--- src/rtl/priority_request_encoder_pkg.sv ---
// Shared types and sizes for the priority request encoder.
package priority_request_encoder_pkg;

    localparam int unsigned NUM_REQ = 8;
    localparam int unsigned CODE_W  = 3;
    localparam int unsigned CNT_W   = 8;

    typedef enum logic {
        ST_IDLE    = 1'b0,
        ST_PRESENT = 1'b1
    } state_e;

endpackage

--- src/rtl/priority_request_encoder_priority_select.sv ---
// Combinational priority pick: index of the winning set bit in req_i.
module priority_select
    import priority_request_encoder_pkg::*;
#(
    parameter bit PRIORITY_HIGH = 1'b1
) (
    input  logic [NUM_REQ-1:0] req_i,
    output logic [CODE_W-1:0]  code_c
);

    // Last match in scan order wins, so scan toward the preferred end.
    always_comb begin
        code_c = '0;
        if (PRIORITY_HIGH) begin
            for (int unsigned i = 0; i < NUM_REQ; i++) begin
                if (req_i[i]) code_c = CODE_W'(i);
            end
        end else begin
            for (int i = int'(NUM_REQ) - 1; i >= 0; i--) begin
                if (req_i[i]) code_c = CODE_W'(i);
            end
        end
    end

endmodule

--- src/rtl/priority_request_encoder.sv ---
// Captures active-low requests into a pending set and presents them one at a
// time, by priority, with an ack handshake and a served counter.
module priority_request_encoder
    import priority_request_encoder_pkg::*;
#(
    parameter bit PRIORITY_HIGH = 1'b1
) (
    input  logic               clk,
    input  logic               rst,
    input  logic               g1,
    input  logic               g2a,
    input  logic               g2b,
    input  logic [NUM_REQ-1:0] req_n,
    input  logic               ack,
    output logic [CODE_W-1:0]  code,
    output logic               valid,
    output logic               gs_n,
    output logic [NUM_REQ-1:0] pending,
    output logic [CNT_W-1:0]   served_cnt
);

    state_e             state_q, state_d;
    logic [CODE_W-1:0]  code_q, code_d;
    logic               valid_q, valid_d;
    logic [NUM_REQ-1:0] pending_q, pending_d;
    logic [CNT_W-1:0]   cnt_q, cnt_d;
    logic [NUM_REQ-1:0] clear_mask;
    logic [CODE_W-1:0]  pick_code;
    logic               enable;

    assign enable = g1 & ~g2a & ~g2b;

    priority_select #(
        .PRIORITY_HIGH (PRIORITY_HIGH)
    ) u_priority_select (
        .req_i  (pending_q),
        .code_c (pick_code)
    );

    // Next-state: a fresh request sample on the ack edge re-sets the cleared bit.
    always_comb begin
        state_d    = state_q;
        code_d     = code_q;
        cnt_d      = cnt_q;
        pending_d  = pending_q;
        clear_mask = '0;
        case (state_q)
            ST_IDLE: begin
                if (enable && (pending_q != '0)) begin
                    state_d = ST_PRESENT;
                    code_d  = pick_code;
                end
            end
            ST_PRESENT: begin
                if (!enable) begin
                    state_d = ST_IDLE;
                end else if (ack) begin
                    state_d    = ST_IDLE;
                    clear_mask = NUM_REQ'(1) << code_q;
                    cnt_d      = cnt_q + CNT_W'(1);
                end
            end
            default: state_d = ST_IDLE;
        endcase
        if (enable) begin
            pending_d = (pending_q & ~clear_mask) | ~req_n;
        end
        valid_d = (state_d == ST_PRESENT);
    end

    always_ff @(posedge clk) begin
        if (rst) begin
            state_q   <= ST_IDLE;
            code_q    <= '0;
            valid_q   <= 1'b0;
            pending_q <= '0;
            cnt_q     <= '0;
        end else begin
            state_q   <= state_d;
            code_q    <= code_d;
            valid_q   <= valid_d;
            pending_q <= pending_d;
            cnt_q     <= cnt_d;
        end
    end

    assign code       = code_q;
    assign valid      = valid_q;
    assign pending    = pending_q;
    assign served_cnt = cnt_q;
    assign gs_n       = ~|pending_q;

endmodule

--- config.mk ---
export PLATFORM = asap7
export DESIGN_NAME = priority_request_encoder
export DESIGN_NICKNAME = d
export VERILOG_FILES = /design/src/rtl/priority_request_encoder_pkg.sv /design/src/rtl/priority_request_encoder_priority_select.sv /design/src/rtl/priority_request_encoder.sv
export SDC_FILE = /design/constraint.sdc
export NUM_CORES = 1
export LEC_CHECK = 0
export BUFFER_PORTS_ARGS = -buffer_cell BUFx2_ASAP7_75t_R
export CORE_MARGIN = 1
export CORE_UTILIZATION = 51
export CORNER = TC
export DETAILED_ROUTE_END_ITERATION = 10
export PLACE_DENSITY = 0.92
export SLEW_MARGIN = 10
export SYNTH_ARGS = -nofsm -noshare
export SYNTH_HDL_FRONTEND = slang
export SYNTH_SLANG_ARGS = --single-unit
--- constraint.sdc ---
# times in ps, capacitances in fF
create_clock -name clk -period 280 [get_ports clk]
set_clock_uncertainty 15 [all_clocks]
set_input_delay 14 -clock clk [delete_from_list [all_inputs] [get_ports clk]]
set_output_delay 14 -clock clk [all_outputs]
set_load 0.5 [all_outputs]
==> results.md, run 1 <==
* Clk pin slew, worst setup/hold paths at 40 ps
* Finished Core Util at 79.4%
* Synth Warn # at 1
* Sequential Power Share at 54.5%
* CP top delay family: flip-flops
* Global-route wire length before repair at 608 microns
* Crit path arrival time at 235 ps
* DP HPWL at 257 microns
* Final TNS setup at 0 ps
* Tot GR Track Use at 9.18%
* Post-Layout Cell Count at 236
* Switching power at 0.0462 mW
* Crit end category: output port
* Endpoints failing hold at 0
* Post-synth net total at 132
* IO Pins at 35
* CTS tree: built
* CTS Buffer Depth at 2
* Comb pwr share at 20.0%
* Vias in the first global route at 1428
* RR Endpoint: served_cnt[7]
* Critical Path Start Type: flip-flop
* Pwr dens at 7500 nW/um^2
* Syn-to-layout area delta at 46.8%
* Final ANT Viol Nets at 0
* GRT overflow at 0
* Final min period at 264 ps
* Critical Path Sink: gs_n
* Clock Power Share at 25.6%
* # fillers at 128
* #FFs+latches synth at 20
* Initial core utilization at 54.1%
* Int Pwr at 0.117 mW
* Vias at 1420
* Crit Path Max Fanout at 6
* Setup crit start: pending[6]
* Via density at 6.02
* Syn Inst Count at 118
* Clock Tree Root: BUFx2
* Drt total wl at 386 microns
* TritonCTS buffer count at 3
* IO Port Bufs at 34
* Synth top area cells: DFFHQNx1 39%, OAI22x1 7.9%, INVx1 7.4%
* CTS Sinks at 20
* Routed length per instance at 1.64 microns
* Biggest area consumer among synthesized cells: DFFHQNx1
* CP required at 251 ps
* Placer Congestion at 0.507
* R2r worst-path depth at 4
* Final setup viols at 0
* CTS H-tree lvls at 1
* Max-capacitance violation count at 0
* Site row count at 19
* Hold Crit Class: in2reg
* Avg Cell Area, Syn at 0.126 sq um
* Status: finished, final reports clean
* Syn Std Cell Area at 14.8 sq um
* WS Path Type: reg2out
* Crit-path slowest cell: DFFHQNx1
* Ratio of cells with drive above 1 in the final layout at 49.5%
* Postcts setup bufs at 0
* Largest net degree at the start of global routing at 18
* Layout Nets at 213
* Worst slew margin at 70.7%
* Reg2Reg Setup Slack at 30 ps
* Netlist cell types at 25
* Core area at 27.4 sq um
* Diode count at 0
* WP depth at 4
* Chip Height at 7.39 microns
* Critical path buffer and inverter count at 2
* Pleak at 20.6 nW
* Unrepaired setup endpoints after global routing: no
* Crit-path cells: AND4x1, NAND2x1, INVx1, BUFx2
* Fin. max-slew vios at 0
* CP peak stage delay at 78 ps
* Placed Cells at 191
* Period utilization at 94.2%
* Worst R2R Start: served_cnt[3]
* Top-area cell type share of the netlist area at 39.3%
* Later-pin clock latency in the skew report at 50 ps
* Sequential cell area fraction in the yosys report at 39.3%
* Worst VDD drop at 4670 uV
* Area of the multi-input gates at 7.54 sq um
* Seq. cell area at 5.83 sq um
* Die X at 7.39 microns
* Die Area at 54.6 sq um
* Drt pass-1 iters at 3
* Max Fclk at 3790 MHz
* Switching share of power at 28.3%
* Worst-Margin Slew at 93.7 ps
* Residual DRC count at 0
* DR iter-0 viols at 12
-- final cells by class --
| type | instances | share of cell area [%] |
|---|---|---|
| Multi-Input combinational cell | 69 | 34.6 |
| Timing Repair Buffer | 80 | 27.1 |
| Sequential cell | 20 | 26.8 |
| Tap cell | 38 | 5.09 |
| Inverter | 25 | 5.02 |
| Clock buffer | 3 | 1.00 |
| Clock inverter | 1 | 0.335 |
-- power by group through the flow --
stage                     Clock, mW  Combinational (mW)  Sequential (mW)
after floorplan                   0              0.0147           0.0925
after global placement            0              0.0229           0.0927
after detailed placement          0              0.0233           0.0927
after CTS                    0.0411              0.0314           0.0889
after global routing         0.0443              0.0338           0.0891
final                        0.0418              0.0326           0.0890
-- through the flow --
step                      power, mW  hold slack [ps]  worst slack (ps)  instance area [sq um]
final                         0.163             3.65              16.4                   21.8
after global routing          0.167             3.24              10.6                   21.8
after CTS                     0.161            0.125              23.1                   21.6
after detailed placement      0.116             11.8              33.0                   18.5
after global placement        0.116             11.3              37.4                   18.5
after floorplan               0.107            -5.67              27.4                   14.8
-- state kept, by name, indices dropped and copies added, names as in the netlist --
signal / cells
code: 3
served_cnt: 8
pending: 8
valid: 1
-- worst min path at each step --
stage	depth (start not counted)	slack [ps]	to	start
after CTS	5	0.1	pending[7]	req_n[7]
after floorplan	1	-6	pending[0]	req_n[0]
final	4	4	code[1]	g1
after detailed placement	2	12	pending[5]	req_n[5]
after global routing	5	3	pending[1]	req_n[1]
after global placement	2	11	pending[3]	req_n[3]
-- per-layer routing --
metal | routed length, microns | GRT usage [%] | vias up
M2 | 129 | 18.1 | 731
M5 | 19 | 3.34 | 0
M4 | 41 | 4.07 | 25
M7 | 0 | 0 | -
M1 | - | - | 570
M3 | 195 | 19.3 | 94
M6 | 0 | 0 | 0
-- worst register-to-register path: cells and delay by family (launching register included) --
kind             cells  stage delay, ps
AND/OR/NAND/NOR      3             140
AO/OA/AOI/OAI        1              10
flip-flops           1              70
-- repair_timing --
item	4_1_cts	5_1_grt
hold buffers	39	2
hold endpoints to repair	14	2
gates resized for setup	0	0
setup endpoints to repair	0	0
-- logic make-up (layout without fill, tap and decap cells) --
family / Yosys count / in the layout / share of synthesized area [%]
buffers and inverters: 29 / 109 / 9.83
AOI/OAI and AO/OA: 33 / 33 / 26.1
xor gates and xnor gates: 1 / 1 / 1.08
DFF: 20 / 20 / 39.3
and+or+nand+nor: 35 / 35 / 23.7
-- layout by cell type, fill, tap and decap left out, types with 2 or more instances in the layout --
| master | netlist | layout |
|---|---|---|
| OR3x1 | 3 | 3 |
| NOR2x1 | 3 | 3 |
| OR2x2 | 3 | 3 |
| BUFx2 | 3 | 78 |
| NOR3x1 | 2 | 2 |
| AOI21x1 | 3 | 3 |
| AND3x1 | 3 | 3 |
| AND5x1 | 3 | 3 |
| BUFx3 | 0 | 5 |
| OAI22x1 | 8 | 8 |
| OR5x1 | 3 | 3 |
| AND4x1 | 2 | 2 |
| OR4x2 | 2 | 2 |
| INVx1 | 25 | 25 |
| DFFHQNx1 | 20 | 20 |
| OR4x1 | 3 | 3 |
| AOI211x1 | 2 | 2 |
| AND2x2 | 6 | 6 |
| AO21x1 | 12 | 12 |
| NAND2x1 | 2 | 2 |
| OAI21x1 | 5 | 5 |
-- cell usage after synthesis, drive strengths merged --
master	instances
AND2	6
NAND2	2
AND4	2
NOR2	3
DFFHQN	20
OR2	3
OR4	5
NOR3	2
OAI22	8
AND3	3
OA21	1
OAI21	5
XNOR2	1
OR3	3
BUF	4
OA211	1
OR5	3
AND5	3
AOI211	2
AO21	12
AO221	1
INV	25
AOI21	3
Note: power is estimated with default switching activity, not from simulation.
==> run 2, diff against run 1 <==
- CORE_UTILIZATION: 51 -> 52
- SYNTH_HIERARCHICAL: default -> 1
- SYNTH_MINIMUM_KEEP_SIZE: default -> 0
- TNS_END_PERCENT: default -> 10
==> results.md, run 2 <==
* Status: finished, final reports clean
* Leading cell type in the layout, fill and taps excluded: BUFx2
* Most frequent cells in the layout: 46 x BUFx2, 34 x INVx1, 20 x DFFHQNx1
* Core area at 29.7 sq um (+8.5%)
* Simple-gate share of the synthesized area at 29.5% (+5.8 points)
* RR Endpoint: pending[3]
* WS Path Type: reg2reg
* TritonCTS buffer count at 3 (unchanged)
* Global-route wire length before repair at 552 microns (-9.2%)
* Reg2Reg Setup Slack at 25 ps (-5 ps)
* Async SR Flop Fraction at 0% (unchanged)
* Syn-to-layout area delta at 26.2%
* Syn Std Cell Area at 16.1 sq um (+8.7%)
* Tot GR Track Use at 7.35% (-1.8 points)
* Routed length per instance at 1.56 microns (-4.4%)
* Endpoints failing hold at 0 (unchanged)
* Crit path top cell by count: OR5x1
* Crit path arrival time at 285 ps (+51 ps)
* Worst-Margin Slew at 72.5 ps (-21.2 ps)
* DR iter-0 viols at 38 (+26)
* Final min period at 255 ps (-8.52 ps)
* Crit Path Max Fanout at 11 (+5)
* Crit end category: flip-flop
* Seq. cell area at 5.83 sq um (unchanged)
* Diode count at 0 (unchanged)
* Post-synth net total at 149 (+13%)
* Final TNS setup at 0 ps (unchanged)
* Unrepaired setup endpoints after global routing: no
* Pwr dens at 7560 nW/um^2 (+0.71%)
* Most instantiated library cell after synthesis: INVx1
* Worst slew margin at 77.3% (+6.6 points)
* Later-pin clock latency in the skew report at 48 ps (-2 ps)
* Site row count at 20 (+1)
* Fin. max-slew vios at 0 (unchanged)
* Netlist cell types at 27 (+8.0%)
* GRT overflow at 0 (unchanged)
* Layout Nets at 193 (-9.4%)
* Critical Path Start Type: flip-flop
* Worst VDD drop at 4280 uV (-8.4%)
* Vias in the first global route at 1349 (-5.5%)
* Residual DRC count at 0 (unchanged)
* IO Pins at 35 (unchanged)
* Avg Cell Area, Syn at 0.119 sq um (-5.0%)
* Die X at 7.57 microns (+2.4%)
* CTS Sinks at 20 (unchanged)
* CP required at 310 ps (+59 ps)
* Period utilization at 91.1% (-3.0 points)
* Largest net degree at the start of global routing at 15 (-3)
* Pleak at 18.4 nW (-10%)
* Sequential cell area fraction in the yosys report at 36.2% (-3.1 points)
* Main combinational cell family by area after synthesis: simple AND/OR/NAND/NOR gates
* Setup crit start: valid
* Clock Tree Root: BUFx2
* Drt total wl at 341 microns (-12%)
* Critical Path Sink: pending[3]
* Post-CTS Resized at 0 (unchanged)
* Postcts setup bufs at 0 (unchanged)
* Hold WS at 0.350 ps (-3.30 ps)
* Final ANT Viol Nets at 0 (unchanged)
* CTS tree: built
* Max-capacitance violation count at 0 (unchanged)
* R2r worst-path depth at 3 (-1)
* Synth Warn # at 33 (+32)
* #FFs+latches synth at 20 (unchanged)
* Top cells by count, synth: 34 x INVx1, 20 x DFFHQNx1, 11 x AND4x1, 11 x OA211x2, 11 x OR5x1
* Worst R2R Start: valid
* Drt pass-1 iters at 3 (unchanged)
* Chip Height at 7.57 microns (+2.4%)
* Crit-path cells: OR5x1, OR5x1, OA211x2
* Ratio of cells with drive above 1 in the final layout at 41.6% (-7.9 points)
* Synth top area cells: DFFHQNx1 36%, INVx1 9.2%, OA211x2 8.0%
* DP HPWL at 268 microns (+4.3%)
* Hold Crit Class: in2reg
* Adder-Cell Fraction of Synth Area at 0% (unchanged)
* Main synth FF type: DFFHQNx1
* Via density at 6.55 (+8.9%)
* Clk pin slew, worst setup/hold paths at 38 ps (-2 ps)
* Complex-gate fraction of the synthesized area at 20.4% (-5.7 points)
* Max Fclk at 3920 MHz (+3.3%)
* Biggest area consumer among synthesized cells: DFFHQNx1
* Die Area at 57.2 sq um (+4.8%)
* IO Port Bufs at 34 (unchanged)
* CTS Buffer Depth at 2 (unchanged)
* # fillers at 148 (+16%)
* Placer Congestion at 0.514 (+1.4%)
* Syn Inst Count at 135 (+14%)
* Vias at 1428 (+0.56%)
* Initial core utilization at 54.2% (+0.10 points)
* CTS H-tree lvls at 1 (unchanged)
* Area of the multi-input gates at 8.19 sq um (+8.7%)
* XOR/XNOR Fraction of Synth Area at 0.995% (-0.086 points)
* CP peak stage delay at 73 ps (-5 ps)
* Crit-path slowest cell: OR5x1
* Final setup viols at 0 (unchanged)
* Hold Crit Depth at 4 (unchanged)
* Top-area cell type share of the netlist area at 36.2% (-3.1 points)
run 2: stage by stage:
step	util, %	power [mW]	instances	cell area [sq um]	setup WS (ps)
after floorplan	-	0.108	135	16.1	48.1
after global placement	65.2	0.115	205	19.4	38.3
after detailed placement	65.2	0.116	205	19.4	34.5
after CTS	67.9	0.153	216	20.2	28.4
after global routing	68.4	0.158	218	20.3	19.3
final	68.4	0.154	218	20.3	24.9
run 2: final cells by class:
type	count	area share [%]
inverter	38	8.46
sequential	20	28.7
timing repair buffer	43	15.4
clock inverter	1	0.358
multi-input combinational	73	40.3
clock buffer	3	1.08
tap	40	5.73
run 2: logic make-up after synthesis:
kind of cell              after synthesis
AOI/OAI and AO/OA                      26
DFF                                    20
and+or+nand+nor                        46
buffers and inverters                  42
xor gates and xnor gates                1
run 2: how the worst min path moves through the flow:
| stage | startpoint | end | slack, ps |
|---|---|---|---|
| after floorplan | g2b | valid | 16 |
| final | req_n[7] | pending[7] | 0.3 |
| after global routing | req_n[7] | pending[7] | 0.9 |
| after detailed placement | rst | valid | 25 |
| after CTS | req_n[5] | pending[5] | 0.03 |
| after global placement | rst | valid | 25 |
run 2: worst max-delay path: cells and delay by family, from the launching register on:
family | cells | cell delay [ps]
AO/OA/AOI/OAI | 1 | 36
flip-flops | 1 | 71
AND/OR/NAND/NOR | 2 | 128
run 2: routing by layer:
metal  up-vias  GRT usage [%]  part of all wire (%)  wire length [microns]
M3         102           14.5                    48                    164
M1         570              -                     -                      -
M2         724           15.2                    33                    113
M7           -              0                     0                      0
M4          32           2.85                    13                     45
M5           0           3.42                   5.3                     18
M6           0              0                     0                      0
run 2: power by group:
group | internal, mW | total [mW] | switching (mW) | leakage (nW)
combinational | 0.0127 | 0.0259 | 0.0132 | 13.8
clock | 0.0126 | 0.0398 | 0.0272 | 0.281
sequential | 0.0864 | 0.0880 | 0.00157 | 4.40
run 2: what timing repair did:
action                                 CTS  global route
endpoints found under the hold margin    6             2
hold buffers                             7             2
setup endpoints to repair                0             0
==> run 3, diff against run 2 <==
- CORE_UTILIZATION: 52 -> 35
- PLACE_DENSITY: 0.92 -> 0.72
- clock period: 280 -> 230 ps (I/O delays scaled with it)
==> results.md, run 3 (synthesized netlist as in run 2, its figures left out) <==
* Worst VDD drop at 2020 uV (-53%)
* Setup WS post-layout at 3.42 ps (-21.5 ps)
* DR iter-0 viols at 12 (-68%)
* Hold Crit Class: in2reg
* Grt M4 use at 2.90% (+0.044 points)
* Switching share of power at 26.2% (-1.1 points)
* Critical path buffer and inverter count at 0 (unchanged)
* Largest net degree at the start of global routing at 15 (unchanged)
* M3 usage at 10.7% (-3.8 points)
* Most frequent cells in the layout: 49 x BUFx2, 34 x INVx1, 20 x DFFHQNx1
* Clk pin slew, worst setup/hold paths at 33 ps (-5 ps)
* R2r worst-path depth at 3 (unchanged)
* Status: finished, final reports clean
* Syn-to-layout area delta at 33.0%
* Leading cell type in the layout, fill and taps excluded: BUFx2
* Worst slew margin at 75.5% (-1.9 points)
* Vias at 1436 (+0.56%)
* Endpoints failing hold at 0 (unchanged)
* Crit end category: flip-flop
* Postcts setup bufs at 0 (unchanged)
* Max-capacitance violation count at 0 (unchanged)
* CTS H-tree lvls at 1 (unchanged)
* Site row count at 24 (+20%)
* Reg2Reg Setup Slack at 3 ps (-21 ps)
* Chip Height at 8.78 microns (+16%)
* TritonCTS buffer count at 3 (unchanged)
* Final ANT Viol Nets at 0 (unchanged)
* Placer Congestion at 0.515 (+0.12%)
* Crit-path slowest cell: OR5x2
* Drt pass-1 iters at 2 (-1)
* CP required at 259 ps (-51 ps)
* Clock Power Share at 23.7% (-2.2 points)
* Later-pin clock latency in the skew report at 46 ps (-3 ps)
* Final setup viols at 0 (unchanged)
* CTS tree: built
* Hold wc startpoint: req_n[2]
* Max Fclk at 4410 MHz (+13%)
* Final Power at 0.184 mW (+19%)
* Wire length on M2 at 147 microns (+30%)
* Pleak at 20.2 nW (+9.4%)
* Worst R2R Start: valid
* Global-route wire length before repair at 576 microns (+4.3%)
* Die X at 8.78 microns (+16%)
* Unrepaired setup endpoints after global routing: yes
* Routed length on M3 at 155 microns (-5.5%)
* Crit-path cells: OR5x2, OR5x1, OA211x2
* Switching power at 0.0481 mW (+15%)
* Diode count at 0 (unchanged)
* Critical Path Start Type: flip-flop
* DP HPWL at 275 microns (+2.4%)
* CTS Sinks at 20 (unchanged)
* Period utilization at 98.5% (+7.4 points)
* Crit path arrival time at 256 ps (-30 ps)
* Vias in the first global route at 1329 (-1.5%)
* Via density at 6.08 (-7.1%)
* IO Pins at 35 (unchanged)
* Tot GR Track Use at 5.83% (-1.5 points)
* IO Port Bufs at 34 (unchanged)
* Ratio of cells with drive above 1 in the final layout at 45.2% (+3.6 points)
* Int Pwr at 0.136 mW (+21%)
* Hold Crit Depth at 4 (unchanged)
* Clock Tree Root: BUFx2
* GRT overflow at 0 (unchanged)
* GRT Max-Usage Layer: M2
* M4 WL post-DR at 40 microns (-11%)
* Core area at 43.7 sq um (+47%)
* Final min period at 227 ps (-28.5 ps)
* CTS Buffer Depth at 2 (unchanged)
* M2 usage at 13.1% (-2.1 points)
* Comb pwr share at 18.0% (+1.2 points)
* Routed length per instance at 1.50 microns (-3.8%)
* Residual DRC count at 0 (unchanged)
* Die Area at 77.2 sq um (+35%)
* CP top delay family: simple AND/OR/NAND/NOR gates
* Worst-Margin Slew at 78.6 ps (+6.02 ps)
* Initial core utilization at 36.8% (-17 points)
* RR Endpoint: pending[5]
* Crit Path Max Fanout at 9 (-2)
* Layout Nets at 204 (+5.7%)
* Fin. max-slew vios at 0 (unchanged)
* Pwr dens at 8570 nW/um^2 (+13%)
* DP Worst Slack at 1.36 ps (-33.1 ps)
* Sequential Power Share at 58.3% (+1.0 points)
* Drt total wl at 355 microns (+4.1%)
* CP peak stage delay at 65 ps (-9 ps)
* WS Path Type: reg2reg
* Hold Path Sink: pending[2]
-- run 3: cell types whose count changed in the layout (fill, tap and decap cells not counted), sizes merged --
cell  before  now
BUF       46   57
INV       39   38
-- run 3: worst max path at each step --
| stage | from | to | slack [ps] | depth (start not counted) |
|---|---|---|---|---|
| floorplan | valid | pending[2] | -2 | 4 |
| global placement | valid | served_cnt[2] | 5 | 4 |
| detailed placement | valid | served_cnt[2] | 1 | 4 |
| CTS | valid | served_cnt[2] | 3 | 4 |
| global route | valid | pending[5] | -0.6 | 3 |
| finish | valid | pending[5] | 3 | 3 |
-- run 3: tightest hold or removal path: stages --
cell and delay (ps):
BUFx2 13, INVx1 6, AND4x1 17, OA211x2 31
-- run 3: layout make-up --
cell class              count  area, sq um
flip-flops and latches     20         5.83
multi-input cells          73         8.21
clock buffers               3        0.219
inverters                  38         1.72
well taps                  48         1.40
repair buffers             54         4.05
fillers                   247         22.3
-- run 3: timing repair --
item,4_1_cts,5_1_grt
hold endpoints to repair,9,2
resized for setup,0,1
hold buffers,10,2
endpoints found under the setup margin,0,10
-- run 3: per-layer routing --
layer / vias to the layer above / part of all wire (%)
M1: 591 / -
M2: 755 / 41
M3: 79 / 44
M4: 11 / 11
M5: 0 / 3.4
M6: 0 / 0
M7: - / 0
-- run 3: stage by stage --
step	setup TNS, ps	std cells	hold WS [ps]	utilization, %	instance area (sq um)
finish	0	236	0.725	49.0	21.4
global route	-0.591	236	0.503	49.0	21.4
CTS	0	234	0.664	48.6	21.3
detailed placement	0	221	22.6	46.5	20.3
global placement	0	221	23.7	46.5	20.3
floorplan	-13.4	135	13.7	-	16.1
-- run 3: power groups by stage --
stage	sequential [mW]	combinational, mW	clock, mW
finish	0.107	0.0330	0.0436
floorplan	0.112	0.0194	0
global placement	0.112	0.0296	0
detailed placement	0.112	0.0298	0
CTS	0.107	0.0325	0.0438
global route	0.107	0.0348	0.0470
